**src/rtl/fb_pkg.sv**
```systemverilog
// -----------------------------------------------------------------------------
// fb_pkg
// Shared definitions for the frame-buffer write path: RAM geometry, the RGB
// 1-1-1 colour constants and the arbiter FSM state encoding.
// -----------------------------------------------------------------------------
package fb_pkg;

    localparam int AW       = 15;    // frame-buffer RAM address width
    localparam int DW       = 3;     // pixel width, RGB 1-1-1
    localparam int FB_WORDS = 4800;  // 80x60 cells written by a full clear

    typedef logic [AW-1:0] addr_t;
    typedef logic [DW-1:0] pix_t;

    localparam pix_t BLACK = 3'b000;
    localparam pix_t RED   = 3'b100;
    localparam pix_t GREEN = 3'b010;
    localparam pix_t BLUE  = 3'b001;

    typedef enum logic {
        IDLE  = 1'b0,
        CLEAR = 1'b1
    } state_e;

endpackage

```
**src/rtl/fb_write_arbiter_if.sv**
```systemverilog
// -----------------------------------------------------------------------------
// fb_wr_if
// Bundle of everything that crosses the arbiter boundary except clk/rst:
//   clear_req/clear_busy   clear command and status
//   vblank                 blanking flag from the VGA timing
//   req/addr/data/gnt _a   requester A (game FSM)
//   req/addr/data/gnt _b   requester B (overlay drawer)
//   mem_addr/data/we       RAM write port
// slave  : the arbiter's view.
// master : the game-logic / RAM side (and the testbench).
// -----------------------------------------------------------------------------
interface fb_wr_if;
    import fb_pkg::*;

    logic  clear_req;
    logic  clear_busy;
    logic  vblank;

    logic  req_a;
    addr_t addr_a;
    pix_t  data_a;
    logic  gnt_a;

    logic  req_b;
    addr_t addr_b;
    pix_t  data_b;
    logic  gnt_b;

    addr_t mem_addr;
    pix_t  mem_data;
    logic  mem_we;

    modport slave (
        input  clear_req, vblank,
        input  req_a, addr_a, data_a,
        input  req_b, addr_b, data_b,
        output clear_busy, gnt_a, gnt_b,
        output mem_addr, mem_data, mem_we
    );

    modport master (
        output clear_req, vblank,
        output req_a, addr_a, data_a,
        output req_b, addr_b, data_b,
        input  clear_busy, gnt_a, gnt_b,
        input  mem_addr, mem_data, mem_we
    );

endinterface

```
**src/rtl/fb_clear_engine.sv**
```systemverilog
// -----------------------------------------------------------------------------
// fb_clear_engine
// Address walker for the full-buffer clear. start_i arms it at address 0; each
// cycle with step_i high it offers one write at the current address and
// advances. After FB_WORDS-1 it rewinds to 0 and goes idle.
// Ports:
//   clk, rst   clock, synchronous active-high reset
//   start_i    begin a clear (ignored while busy)
//   step_i     permission to write this cycle
//   busy_o     clear in progress
//   we_o       write offered this cycle
//   addr_o     address of the offered write
//   done_o     the offered write is the last one
// -----------------------------------------------------------------------------
module fb_clear_engine
    import fb_pkg::*;
(
    input  logic  clk,
    input  logic  rst,
    input  logic  start_i,
    input  logic  step_i,
    output logic  busy_o,
    output logic  we_o,
    output addr_t addr_o,
    output logic  done_o
);

    addr_t cnt_q, cnt_d;
    logic  busy_q, busy_d;
    logic  last;

    assign last = (cnt_q == addr_t'(FB_WORDS - 1));

    always_comb begin
        // NOTE: every variable gets a default first so no path leaves it unassigned (no latch).
        cnt_d  = cnt_q;
        busy_d = busy_q;
        if (start_i && !busy_q) begin
            busy_d = 1'b1;
            cnt_d  = '0;
        end else if (busy_q && step_i) begin
            if (last) begin
                busy_d = 1'b0;
                cnt_d  = '0;
            end else begin
                cnt_d  = cnt_q + addr_t'(1);
            end
        end
    end

    // NOTE: sequential state uses non-blocking assignments so every flop samples pre-edge values.
    always_ff @(posedge clk) begin
        if (rst) begin
            cnt_q  <= '0;
            busy_q <= 1'b0;
        end else begin
            cnt_q  <= cnt_d;
            busy_q <= busy_d;
        end
    end

    assign busy_o = busy_q;
    assign we_o   = busy_q & step_i;
    assign addr_o = cnt_q;
    assign done_o = busy_q & step_i & last;

endmodule

```
**src/rtl/fb_write_arbiter.sv**
```systemverilog
// -----------------------------------------------------------------------------
// fb_write_arbiter
// Owns the frame-buffer RAM write port and shares it between requester A,
// requester B and the built-in clear engine. All outputs are registered.
//
// Timing: a request sampled at a clock edge (with its addr/data) produces a
// one-cycle gnt after that edge and the RAM write one cycle later. The
// requester presents its next word, or drops req, during the gnt cycle, which
// allows one grant per cycle under continuous requests.
// A clear_req seen in IDLE wins over requests; a write already granted still
// lands on the port before the first clear write.
//
// Ports: clk, rst (synchronous, active-high), bus (fb_wr_if.slave).
// Parameter: CLEAR_COLOR, value written by the clear engine.
// Optional feature macro FB_WR_VBLANK_GATE_EN: grants and clear steps happen
// only while vblank=1; an already granted write still completes.
// -----------------------------------------------------------------------------
module fb_write_arbiter
    import fb_pkg::*;
#(
    parameter pix_t CLEAR_COLOR = BLACK
) (
    input  logic     clk,
    input  logic     rst,
    fb_wr_if.slave   bus
);

    state_e state_q, state_d;
    logic   prefer_b_q, prefer_b_d;   // round-robin pointer, 0 favours A
    logic   grant_a, grant_b, clear_start, wr_ok;

    logic   gnt_a_q, gnt_b_q, clear_busy_q;
    logic   pend_we_q;                // write granted last edge, lands next edge
    addr_t  pend_addr_q;
    pix_t   pend_data_q;
    logic   mem_we_q;
    addr_t  mem_addr_q;
    pix_t   mem_data_q;

    logic   eng_busy, eng_we, eng_done;
    addr_t  eng_addr;

`ifdef FB_WR_VBLANK_GATE_EN
    assign wr_ok = bus.vblank;
`else
    logic unused_vblank;
    assign unused_vblank = bus.vblank;
    assign wr_ok = 1'b1;
`endif

    fb_clear_engine u_clear (
        .clk     (clk),
        .rst     (rst),
        .start_i (clear_start),
        .step_i  (wr_ok),
        .busy_o  (eng_busy),
        .we_o    (eng_we),
        .addr_o  (eng_addr),
        .done_o  (eng_done)
    );

    always_comb begin
        state_d     = state_q;
        prefer_b_d  = prefer_b_q;
        grant_a     = 1'b0;
        grant_b     = 1'b0;
        clear_start = 1'b0;
        case (state_q)
            IDLE: begin
                if (bus.clear_req) begin
                    state_d     = CLEAR;
                    clear_start = 1'b1;
                end else if (wr_ok) begin
                    if (bus.req_a && (!bus.req_b || !prefer_b_q)) begin
                        grant_a    = 1'b1;
                        prefer_b_d = 1'b1;
                    end else if (bus.req_b) begin
                        grant_b    = 1'b1;
                        prefer_b_d = 1'b0;
                    end
                end
            end
            CLEAR: begin
                if (eng_done) state_d = IDLE;
            end
            default: state_d = IDLE;
        endcase
    end

    always_ff @(posedge clk) begin
        if (rst) begin
            state_q      <= IDLE;
            prefer_b_q   <= 1'b0;
            gnt_a_q      <= 1'b0;
            gnt_b_q      <= 1'b0;
            clear_busy_q <= 1'b0;
            pend_we_q    <= 1'b0;
            pend_addr_q  <= '0;
            pend_data_q  <= '0;
            mem_we_q     <= 1'b0;
            mem_addr_q   <= '0;
            mem_data_q   <= '0;
        end else begin
            state_q      <= state_d;
            prefer_b_q   <= prefer_b_d;
            gnt_a_q      <= grant_a;
            gnt_b_q      <= grant_b;
            clear_busy_q <= eng_busy;
            pend_we_q    <= grant_a | grant_b;
            if (grant_a) begin
                pend_addr_q <= bus.addr_a;
                pend_data_q <= bus.data_a;
            end else if (grant_b) begin
                pend_addr_q <= bus.addr_b;
                pend_data_q <= bus.data_b;
            end
            // A granted write and a clear write never coincide: the clear
            // engine only starts at an edge where no grant is issued.
            mem_we_q <= pend_we_q | eng_we;
            if (pend_we_q) begin
                mem_addr_q <= pend_addr_q;
                mem_data_q <= pend_data_q;
            end else if (eng_we) begin
                mem_addr_q <= eng_addr;
                mem_data_q <= CLEAR_COLOR;
            end
        end
    end

    assign bus.gnt_a      = gnt_a_q;
    assign bus.gnt_b      = gnt_b_q;
    assign bus.clear_busy = clear_busy_q;
    assign bus.mem_we     = mem_we_q;
    assign bus.mem_addr   = mem_addr_q;
    assign bus.mem_data   = mem_data_q;

endmodule

```
**src/flat_wrapper.sv**
```systemverilog
// flat-port wrapper written by rule: the top's interface ports become plain ports
module fb_write_arbiter_flat import fb_pkg::*;
#(
    parameter pix_t CLEAR_COLOR = BLACK
)
  (clk, rst, bus_clear_req, bus_vblank, bus_req_a, bus_addr_a, bus_data_a, bus_req_b, bus_addr_b, bus_data_b, bus_clear_busy, bus_gnt_a, bus_gnt_b, bus_mem_addr, bus_mem_data, bus_mem_we);
  fb_wr_if bus_i ();
  input  logic clk;
  input  logic rst;
  input wire logic [$bits(bus_i.clear_req)-1:0] bus_clear_req;
  input wire logic [$bits(bus_i.vblank)-1:0] bus_vblank;
  input wire logic [$bits(bus_i.req_a)-1:0] bus_req_a;
  input wire logic [$bits(bus_i.addr_a)-1:0] bus_addr_a;
  input wire logic [$bits(bus_i.data_a)-1:0] bus_data_a;
  input wire logic [$bits(bus_i.req_b)-1:0] bus_req_b;
  input wire logic [$bits(bus_i.addr_b)-1:0] bus_addr_b;
  input wire logic [$bits(bus_i.data_b)-1:0] bus_data_b;
  output wire logic [$bits(bus_i.clear_busy)-1:0] bus_clear_busy;
  output wire logic [$bits(bus_i.gnt_a)-1:0] bus_gnt_a;
  output wire logic [$bits(bus_i.gnt_b)-1:0] bus_gnt_b;
  output wire logic [$bits(bus_i.mem_addr)-1:0] bus_mem_addr;
  output wire logic [$bits(bus_i.mem_data)-1:0] bus_mem_data;
  output wire logic [$bits(bus_i.mem_we)-1:0] bus_mem_we;
  assign bus_i.clear_req = bus_clear_req;
  assign bus_i.vblank = bus_vblank;
  assign bus_i.req_a = bus_req_a;
  assign bus_i.addr_a = bus_addr_a;
  assign bus_i.data_a = bus_data_a;
  assign bus_i.req_b = bus_req_b;
  assign bus_i.addr_b = bus_addr_b;
  assign bus_i.data_b = bus_data_b;
  assign bus_clear_busy = bus_i.clear_busy;
  assign bus_gnt_a = bus_i.gnt_a;
  assign bus_gnt_b = bus_i.gnt_b;
  assign bus_mem_addr = bus_i.mem_addr;
  assign bus_mem_data = bus_i.mem_data;
  assign bus_mem_we = bus_i.mem_we;
  fb_write_arbiter #(.CLEAR_COLOR(CLEAR_COLOR)) u_core (.clk(clk), .rst(rst), .bus(bus_i));
endmodule
```
**config.mk**
```make
export PLATFORM = asap7
export DESIGN_NAME = fb_write_arbiter_flat
export DESIGN_NICKNAME = d
export VERILOG_FILES = /design/src/rtl/fb_pkg.sv /design/src/rtl/fb_write_arbiter_if.sv /design/src/rtl/fb_clear_engine.sv /design/src/rtl/fb_write_arbiter.sv /design/src/flat_wrapper.sv
export SDC_FILE = /design/constraint.sdc
export NUM_CORES = 1
export LEC_CHECK = 0
export ABC_CLOCK_PERIOD_IN_PS = 420
export BUFFER_PORTS_ARGS = -buffer_cell BUFx2_ASAP7_75t_R
export CORE_ASPECT_RATIO = 1.75
export CORE_MARGIN = 1
export CORE_UTILIZATION = 57
export CORNER = TC
export CTS_CLUSTER_SIZE = 12
export DETAILED_ROUTE_END_ITERATION = 6
export GPL_TIMING_DRIVEN = 0
export PLACE_DENSITY = 0.83
export SYNTH_ARGS = -nofsm -noshare
export SYNTH_HDL_FRONTEND = slang
export SYNTH_HIERARCHICAL = 1
export SYNTH_MINIMUM_KEEP_SIZE = 0
export SYNTH_SLANG_ARGS = --single-unit
```
**constraint.sdc**
```tcl
# times in ps, capacitances in fF
create_clock -name clk -period 420 [get_ports clk]
set_input_delay 42 -clock clk [delete_from_list [all_inputs] [get_ports clk]]
set_output_delay 42 -clock clk [all_outputs]
set_load 1 [all_outputs]
```
==> results of run 1 <==
state kept, by name, indices dropped and copies added, names as in the netlist:
signal	flops
u_core/bus.clear_busy	1
u_core/bus.gnt_a	1
u_core/bus.gnt_b	1
u_core/bus.mem_addr	15
u_core/bus.mem_data	3
u_core/bus.mem_we	1
u_core/pend_addr_q	15
u_core/pend_data_q	3
u_core/pend_we_q	1
u_core/prefer_b_q	1
u_core/state_q	1
u_core/u_clear/addr_o	15
u_core/u_clear/busy_o	1
cells in the mapped netlist, types with 4 or more instances:
master,number
AND2x2,10
AND3x1,10
AND4x1,18
AO21x1,4
AO221x1,18
AOI211x1,17
AOI21x1,7
BUFx2,18
DFFHQNx1,59
INVx1,60
INVx2,4
NAND2x1,16
NOR2x1,7
OA211x2,34
OA21x2,8
OAI21x1,4
OR2x2,5
OR3x1,6
OR5x1,6
XNOR2x2,6
metal layers:
layer / wire [microns] / global-route usage [%] / share of wire [%] / up-vias
M5: 44 / 4.303 / 5.4 / 0
M7: 0 / 0 / 0 / -
M2: 256 / 13.77 / 32 / 1643
M6: 0 / 0 / 0 / 0
M3: 448 / 21.02 / 55 / 146
M4: 61 / 3.843 / 7.5 / 48
M1: - / - / - / 1336
repair_timing:
item                                   in CTS  in global routing
setup buffers                               0                  0
endpoints found under the hold margin       1                  0
gates resized for setup                     0                  0
hold buffers                                1                  0
where the power goes:
group	switching (mW)	internal [mW]	leakage (nW)	total, mW
clock network	0.0566	0.0770	2.27	0.134
logic	0.0268	0.0285	28.1	0.0553
registers	0.00504	0.177	13.1	0.182
how the worst max path moves through the flow:
stage | start | to | slack [ps] | cells after the start
after CTS | u_core/u_clear/addr_o[0] | u_core/u_clear/addr_o[10] | 155 | 5
after floorplan | u_core/u_clear/addr_o[0] | u_core/u_clear/addr_o[9] | 167 | 5
after detailed placement | u_core/u_clear/addr_o[0] | u_core/u_clear/addr_o[13] | 152 | 5
after global routing | u_core/u_clear/addr_o[0] | u_core/u_clear/addr_o[13] | 147 | 5
after global placement | u_core/u_clear/addr_o[0] | u_core/u_clear/addr_o[13] | 154 | 5
final | u_core/u_clear/addr_o[0] | u_core/u_clear/addr_o[13] | 154 | 5
layout make-up:
cell class | count | share of cell area [%]
Tap cell | 84 | 4.650
Multi-Input combinational cell | 187 | 41.18
Clock buffer | 15 | 3.404
Inverter | 64 | 5.425
Timing Repair Buffer | 63 | 8.719
Sequential cell | 59 | 32.66
Buffer | 23 | 3.543
Tie cell | 5 | 0.4152
logic make-up after synthesis:
kind of cell | share of synthesized area (%)
AOI/OAI and AO/OA | 28.05
and+or+nand+nor | 19.43
buffers and inverters | 10.82
DFF | 39.40
xor gates and xnor gates | 2.204
other | 0.1002
stage by stage:
step	utilization (%)	power [mW]	area, sq um	setup slack, ps
after floorplan	-	0.2285	43.84	167.1
after global placement	68.01	0.2428	50.81	153.9
after detailed placement	68.01	0.2433	50.81	151.7
after CTS	70.51	0.3716	52.68	154.8
after global routing	70.51	0.3803	52.68	147.2
final	70.51	0.3709	52.68	154.1
==> metrics.txt, run 1 <==
run status complete, no violations; CTS Buf Count 9; final non-filler cell total 500; WHS Endpoint u_core/pend_addr_q[2]; Worst Hold Class in2reg; Leak Pwr 43.53 nW; Clk Latency, worst-skew pair 60 ps; Critical Path RT 467 ps; commonest non-fill, non-tap cells in the layout BUFx2, INVx1, DFFHQNx1, OA211x2; Initial Util 58.45%; Cell Area, Synth around 44 sq um; synth warn 34; nets between 400 and 500; worst reg2reg path depth 5; CTS tree built; register area 17.20 sq um; crit path DAT approximately 310 ps; Worst R2R Setup Slack around 150 ps; worst stage delay on the critical path 70 ps; WHS 11.99 ps; Top FF cell, synth DFFHQNx1; DRC violations left 0; Die ar. 117.0 sq um; Final Wtd Congestion 0.5419; # placed instances slightly below 500; Tot GR Track Use 8.850%; critical path type reg2reg; synthesis-stage register bit count a little under 60; post-layout minimum cycle time 265.9 ps; Fillers about 390; Synth top area share 39.40%; CP cell instances OR4x1 -> OR5x1 -> BUFx6f -> OR3x1 -> AOI21x1; Root Buffer BUFx4; site row count 42; # IOs 64; share of layout cells above drive strength 1 41.11%; Max IR drop VDD ~2.2 mV; area delta synth->final 20.63%; fin crit share 63.30%; number of vias per cell between 6 and 7; Netlist cell types 29; Final setup viols 0; hold path start bus_addr_a[2]; Initial DRT Pass Iterations 4; Detail Route Antenna Nets 0; Routed WL per cell 1.622 microns; CP max-delay cell DFFHQNx1; global route total overflow 0; largest net degree at the start of global routing 11; top cells by area, synth DFFHQNx1, OA211x2, AOI211x1; Max Cap Viol 0; leading area contributor after synthesis DFFHQNx1; worst hold stages 2; I/O Buffers 62; crit path launch type register; final slew viol count 0; Die X ~8.6 microns; Max FO, Critical Path 10; setup skew after layout ~3.1 ps; Worst-path clk slew 19 ps; Longest Clk Path Bufs 2; DR vias 3173; Die Height 13.58 microns; DP HPWL slightly below 700 microns; H-tree levels 3; RSZ-0062 raised after global routing no; core box area ~75 sq um; normalized max-slew margin 79.65%; Worst R2R End u_core/u_clear/addr_o[13]; Clock Sinks 59; average size of a mapped cell roughly 0.13 sq um; Post-Route Setup TNS 0 ps; Final Hold Fails 0; fmax 3.761 GHz; number of global-route vias before repair 3171; first-pass GRT wire length around 1300 microns; reg-to-reg startpoint u_core/u_clear/addr_o[0]; crit path buf inv count 1; Cell Pwr Density 7041 nW/um^2; multi-input logic area 21.70 sq um; most common cell after layout, fill and taps aside BUFx2; final WL roughly 810 microns; Slew @ Worst Pin 65.13 ps; DR iter-0 viols 59; Post-Synthesis Cells roughly 330; antenna cell count 0; Critical Path End Type register; Post-synth ARST share 0%; family with the most delay on the worst path simple AND/OR/NAND/NOR gates; sequential share of the synthesized area 39.40%
(Power assumes the default switching activity.)
==> inputs of run 2 (changes only) <==
Settings changed: ABC_CLOCK_PERIOD_IN_PS 420 to 250, CORE_UTILIZATION 57 to 56, PLACE_DENSITY 0.83 to 0.81.
Clock period 420 ps to 250 ps, I/O delays scaled along.
==> run 2 against run 1 <==
  * Critical path type unchanged
  * Hold slack lost 0.083 ps
  * Clock skew increased by 1.1 ps
  * The run now ends with setup timing unresolved
  * Design area grew 5.0%
  * Utilization rose by 2.9 points
  * Non-clock buffer count increased by 32
  * Worst setup slack worse by 160 ps
  * Highest routed layer unchanged
  * Sequential power grew 68%
  * Global-route usage up 0.41 points
  * Critical endpoint is now u_core/u_clear/addr_o[12]
  * Clock power increased by 63%
==> metrics.txt, run 2 (synthesis results as in run 1) <==
run status finished with violations; violated checks setup timing; DR vias between 3000 and 4000; Final Cell Area 55.29 sq um; Routed WL per cell 1.624 microns; Die ar. 118.7 sq um; largest net degree at the start of global routing 20; Root Buffer BUFx4; Clock Sinks 59; Clk Latency, worst-skew pair 60 ps; Detail Route Antenna Nets 0; normalized max-slew margin 79.53%; Final Wtd Congestion 0.5410; core box area 75.32 sq um; WHS around 12 ps; share of layout cells above drive strength 1 approximately 45%; Initial Util 57.98%; Cell Pwr Density 11300 nW/um^2; Max FO, Critical Path 10; first-pass GRT wire length 1438 microns; Fillers approximately 400; utilization after layout between 70% and 80%; final setup margin -1.961 ps; antenna cell count 0; CTS tree built; Worst-path clk slew just over 20 ps; # IOs 64; I/O Buffers 62; Longest Clk Path Bufs 2; Critical Path End Type register; Die Height 13.68 microns; most common cell after layout, fill and taps aside BUFx2; Max Cap Viol 0; Leak Pwr 47.66 nW; Worst Hold Class in2reg; number of vias per cell 6.299; site row count 42; setup skew after layout 4.195 ps; CTS Buf Count 9; area delta synth->final 26.61%; DP HPWL 678.4 microns; Max IR drop VDD 3.831 mV; Initial DRT Pass Iterations 4; critical path type reg2reg; H-tree levels 3; Final setup viols 4; multi-input logic area 21.70 sq um; Critical Path RT 296 ps; Tot GR Track Use 9.262%; register area 17.20 sq um; post-layout minimum cycle time 252.0 ps; commonest non-fill, non-tap cells in the layout BUFx2, INVx1, DFFHQNx1, OA211x2; global route total overflow 0; Slew @ Worst Pin 65.50 ps; final slew viol count 0; DP Area 50.81 sq um; DRC violations left 0; number of global-route vias before repair 3274; nets 486; DR iter-0 viols between 80 and 90; fin crit share 100.8%; fmax just under 4 GHz; crit path launch type register; Final Hold Fails 0; crit path DAT 298 ps; RSZ-0062 raised after global routing yes; Pwr Total 0.6246 mW; final WL 864 microns; Worst R2R Setup Slack -2 ps; Die X 8.675 microns
==> run 2: cell count changes in the layout (fill, tap and decap cells not counted), sizes merged <==
| cell | delta |
|---|---|
| BUF | +32 |
==> run 2: worst paths after layout <==
path | startpoint | to | cells past startpoint
worst max-delay path | u_core/u_clear/addr_o[3] | u_core/u_clear/addr_o[12] | 5
worst min-delay path | rst | u_core/u_clear/busy_o | 4
worst max register to register | u_core/u_clear/addr_o[3] | u_core/u_clear/addr_o[12] | 5
worst min register to register | u_core/pend_addr_q[3] | u_core/bus.mem_addr[3] | 1
==> run 2: report_power, final <==
part | leakage (nW) | total, mW | switching (mW) | internal (mW)
clock network | 2.17 | 0.219 | 0.0957 | 0.123
registers | 13.1 | 0.305 | 0.00810 | 0.297
logic | 32.4 | 0.100 | 0.0474 | 0.0530
total | 47.7 | 0.625 | 0.151 | 0.473
==> run 2: through the flow <==
step                setup WS (ps)  instances  setup TNS [ps]
finish                     -1.961        532          -5.645
global route               -6.793        532          -21.65
CTS                        0.3096        524               0
detailed placement         -15.43        484          -192.8
global placement           -13.01        484          -152.6
floorplan                  0.1286        338               0
==> run 2: metal layers <==
layer	vias to the layer above	GRT usage, %	wire [microns]
M3	178	21.56	485
M7	-	0	0
M1	1400	-	-
M6	0	0	0
M4	45	3.635	61
M5	0	3.863	42
M2	1728	15.57	274
==> run 2: final cells by class <==
class / count / area share, %
Timing Repair Buffer: 96 / 13.00
Inverter: 64 / 5.169
Buffer: 22 / 3.481
Clock buffer: 15 / 3.165
Multi-Input combinational cell: 187 / 39.24
Tie cell: 5 / 0.3956
Sequential cell: 59 / 31.12
Tap cell: 84 / 4.430
==> run 2: critical path, stage by stage, from the launching register on <==
cell and delay [ps]:
DFFHQNx1 56, OR4x1 48, OR5x1 59, BUFx6f 28, OR3x1 32, AOI21x1 14
==> run 2: timing repair <==
action / 4_1_cts / 5_1_grt
hold endpoints to repair: 20 / 0
hold buffers: 21 / 0
resized for setup: 3 / 3
pin swaps: 0 / 1
setup endpoints to repair: 23 / 20
setup buffers: 5 / 8
==> inputs of run 3 (changes only) <==
Settings changed: ABC_CLOCK_PERIOD_IN_PS 250 to default.
Clock period 250 ps to 240 ps, I/O delays scaled along.
==> run 3 against run 2 <==
  * The flow still finishes with violations (setup timing)
  * Register-to-register slack lost 3 ps
  * Hold slack lost 2.6 ps
  * Global-route usage grew 0.20 points
  * Critical path depth is the same
  * Clock skew shrank 0.85 ps
  * First-iteration DRC count shrank 25%
  * Wire length grew 1.2%
  * Combinational power grew 7%
  * Critical path type unchanged
  * Critical endpoint is now u_core/u_clear/addr_o[13]
==> metrics.txt, run 3 (synthesis results as in run 1) <==
Longest Clk Path Bufs 2; I/O Buffers 62; Cell Pwr Density around 12000 nW/um^2; Max FO, Critical Path 10; first-pass GRT wire length 1477 microns; most common cell after layout, fill and taps aside BUFx2; fmax 4.088 GHz; Tot GR Track Use 9.459%; Pint 0.5334 mW; nets approximately 490; number of vias per cell 6.233; Critical Path End Type register; final WL between 800 and 900 microns; Max IR drop VDD 4.174 mV; Initial DRT Pass Iterations 4; worst stage delay on the critical path approximately 57 ps; number of global-route vias before repair 3435; DR vias approximately 3300; utilization after layout 74.68%; crit path launch type register; share of layout cells above drive strength 1 between 40% and 50%; Clk Latency, worst-skew pair 61 ps; H-tree levels 3; global route total overflow 0; Worst-path clk slew 21 ps; run status finished with violations; Final Cell Area about 56 sq um; RSZ-0062 raised after global routing yes; Worst Hold Class in2reg; normalized max-slew margin 79.59%; Max Cap Viol 0; setup skew after layout 3.341 ps; Initial Util between 50% and 60%; CTS tree built; Routed WL per cell between 1.5 and 2 microns; Pwr Total approximately 0.7 mW; Die X 8.675 microns; CP max-delay cell OR5x1; crit path DAT ~290 ps; final setup margin -4.643 ps; CP cell instances OR4x1 -> OR5x1 -> BUFx6f -> OR3x1 -> AOI21x1; Detail Route Antenna Nets 0; dpl ws -26.04 ps; DP Area 50.84 sq um; Root Buffer BUFx4; final slew viol count 0; area delta synth->final 28.81%; clock share of power between 30% and 40%; fin crit share 101.9%; Sw Pwr 0.1669 mW; core box area between 70 and 80 sq um; largest net degree at the start of global routing 11; Leak Pwr 49.41 nW; post-layout minimum cycle time 244.6 ps; Slew @ Worst Pin roughly 65 ps; Final setup viols 4; switching power share of the total 23.83%; Final Hold Fails 0; CTS Buf Count 9; Die ar. between 100 and 150 sq um; DR iter-0 viols 66; violated checks setup timing; Final Wtd Congestion 0.5422; # IOs 64; commonest non-fill, non-tap cells in the layout BUFx2, INVx1, DFFHQNx1, OA211x2; antenna cell count 0; Comb pwr share 15.3%; DP HPWL 678.4 microns; Critical Path RT between 200 and 300 ps; Clock Sinks 59; critical path type reg2reg; Seq pwr share 45.3%; DRC violations left 0; crit path buf inv count 1; site row count 42; Post-Route Setup TNS -16.56 ps; Die Height around 14 microns; family with the most delay on the worst path simple AND/OR/NAND/NOR gates
## run 3: area by class of cell
class	count	area, sq um
tie cells	5	0.2187
inverters	64	2.858
well taps	84	2.449
clock buffers	15	2.114
flip-flops and latches	59	17.22
fillers	388	19.07
clock inverters	1	0.07290
repair buffers	98	7.421
multi-input cells	187	21.83
plain buffers	23	2.070
## run 3: power groups by stage
stage	sequential [mW]	clock [mW]	combinational, mW
2_1_floorplan	0.328	0	0.0721
3_3_place_gp	0.329	0	0.0960
3_5_place_dp	0.329	0	0.0967
4_1_cts	0.318	0.276	0.105
5_1_grt	0.318	0.286	0.112
6_report	0.318	0.276	0.107
## run 3: what timing repair did
item / in CTS / in global routing
setup buffers: 11 / 4
endpoints found under the setup margin: 25 / 25
hold endpoints to repair: 22 / 0
hold buffers: 21 / 0
pin swaps: 0 / 9
resized for setup: 6 / 4
## run 3: worst paths after layout
kind	start	to	slack [ps]	depth (start not counted)
setup reg to reg	u_core/u_clear/addr_o[1]	u_core/u_clear/addr_o[13]	-5	5
hold / removal	bus_addr_a[9]	u_core/pend_addr_q[9]	9	3
setup / recovery	u_core/u_clear/addr_o[1]	u_core/u_clear/addr_o[13]	-5	5
hold reg to reg	u_core/pend_addr_q[1]	u_core/bus.mem_addr[1]	54	1
## run 3: stage by stage
step | hold WS [ps] | cells
after floorplan | 20.47 | 338
after global placement | 45.40 | 484
after detailed placement | 45.39 | 484
after CTS | 8.314 | 532
after global routing | 6.885 | 536
final | 9.304 | 536
## run 3: per-layer routing
| metal | vias up | wire (microns) | global-route usage, % | share of wire [%] |
|---|---|---|---|---|
| M1 | 1407 | - | - | - |
| M2 | 1745 | 283 | 16.05 | 32 |
| M3 | 150 | 489 | 21.91 | 56 |
| M4 | 39 | 63 | 3.841 | 7.2 |
| M5 | 0 | 37 | 3.794 | 4.2 |
| M6 | 0 | 0 | 0 | 0 |
| M7 | - | 0 | 0 | 0 |
## run 3: worst min-delay path: stages
cell and delay, ps:
BUFx2 15, BUFx2 17, OA211x2 30
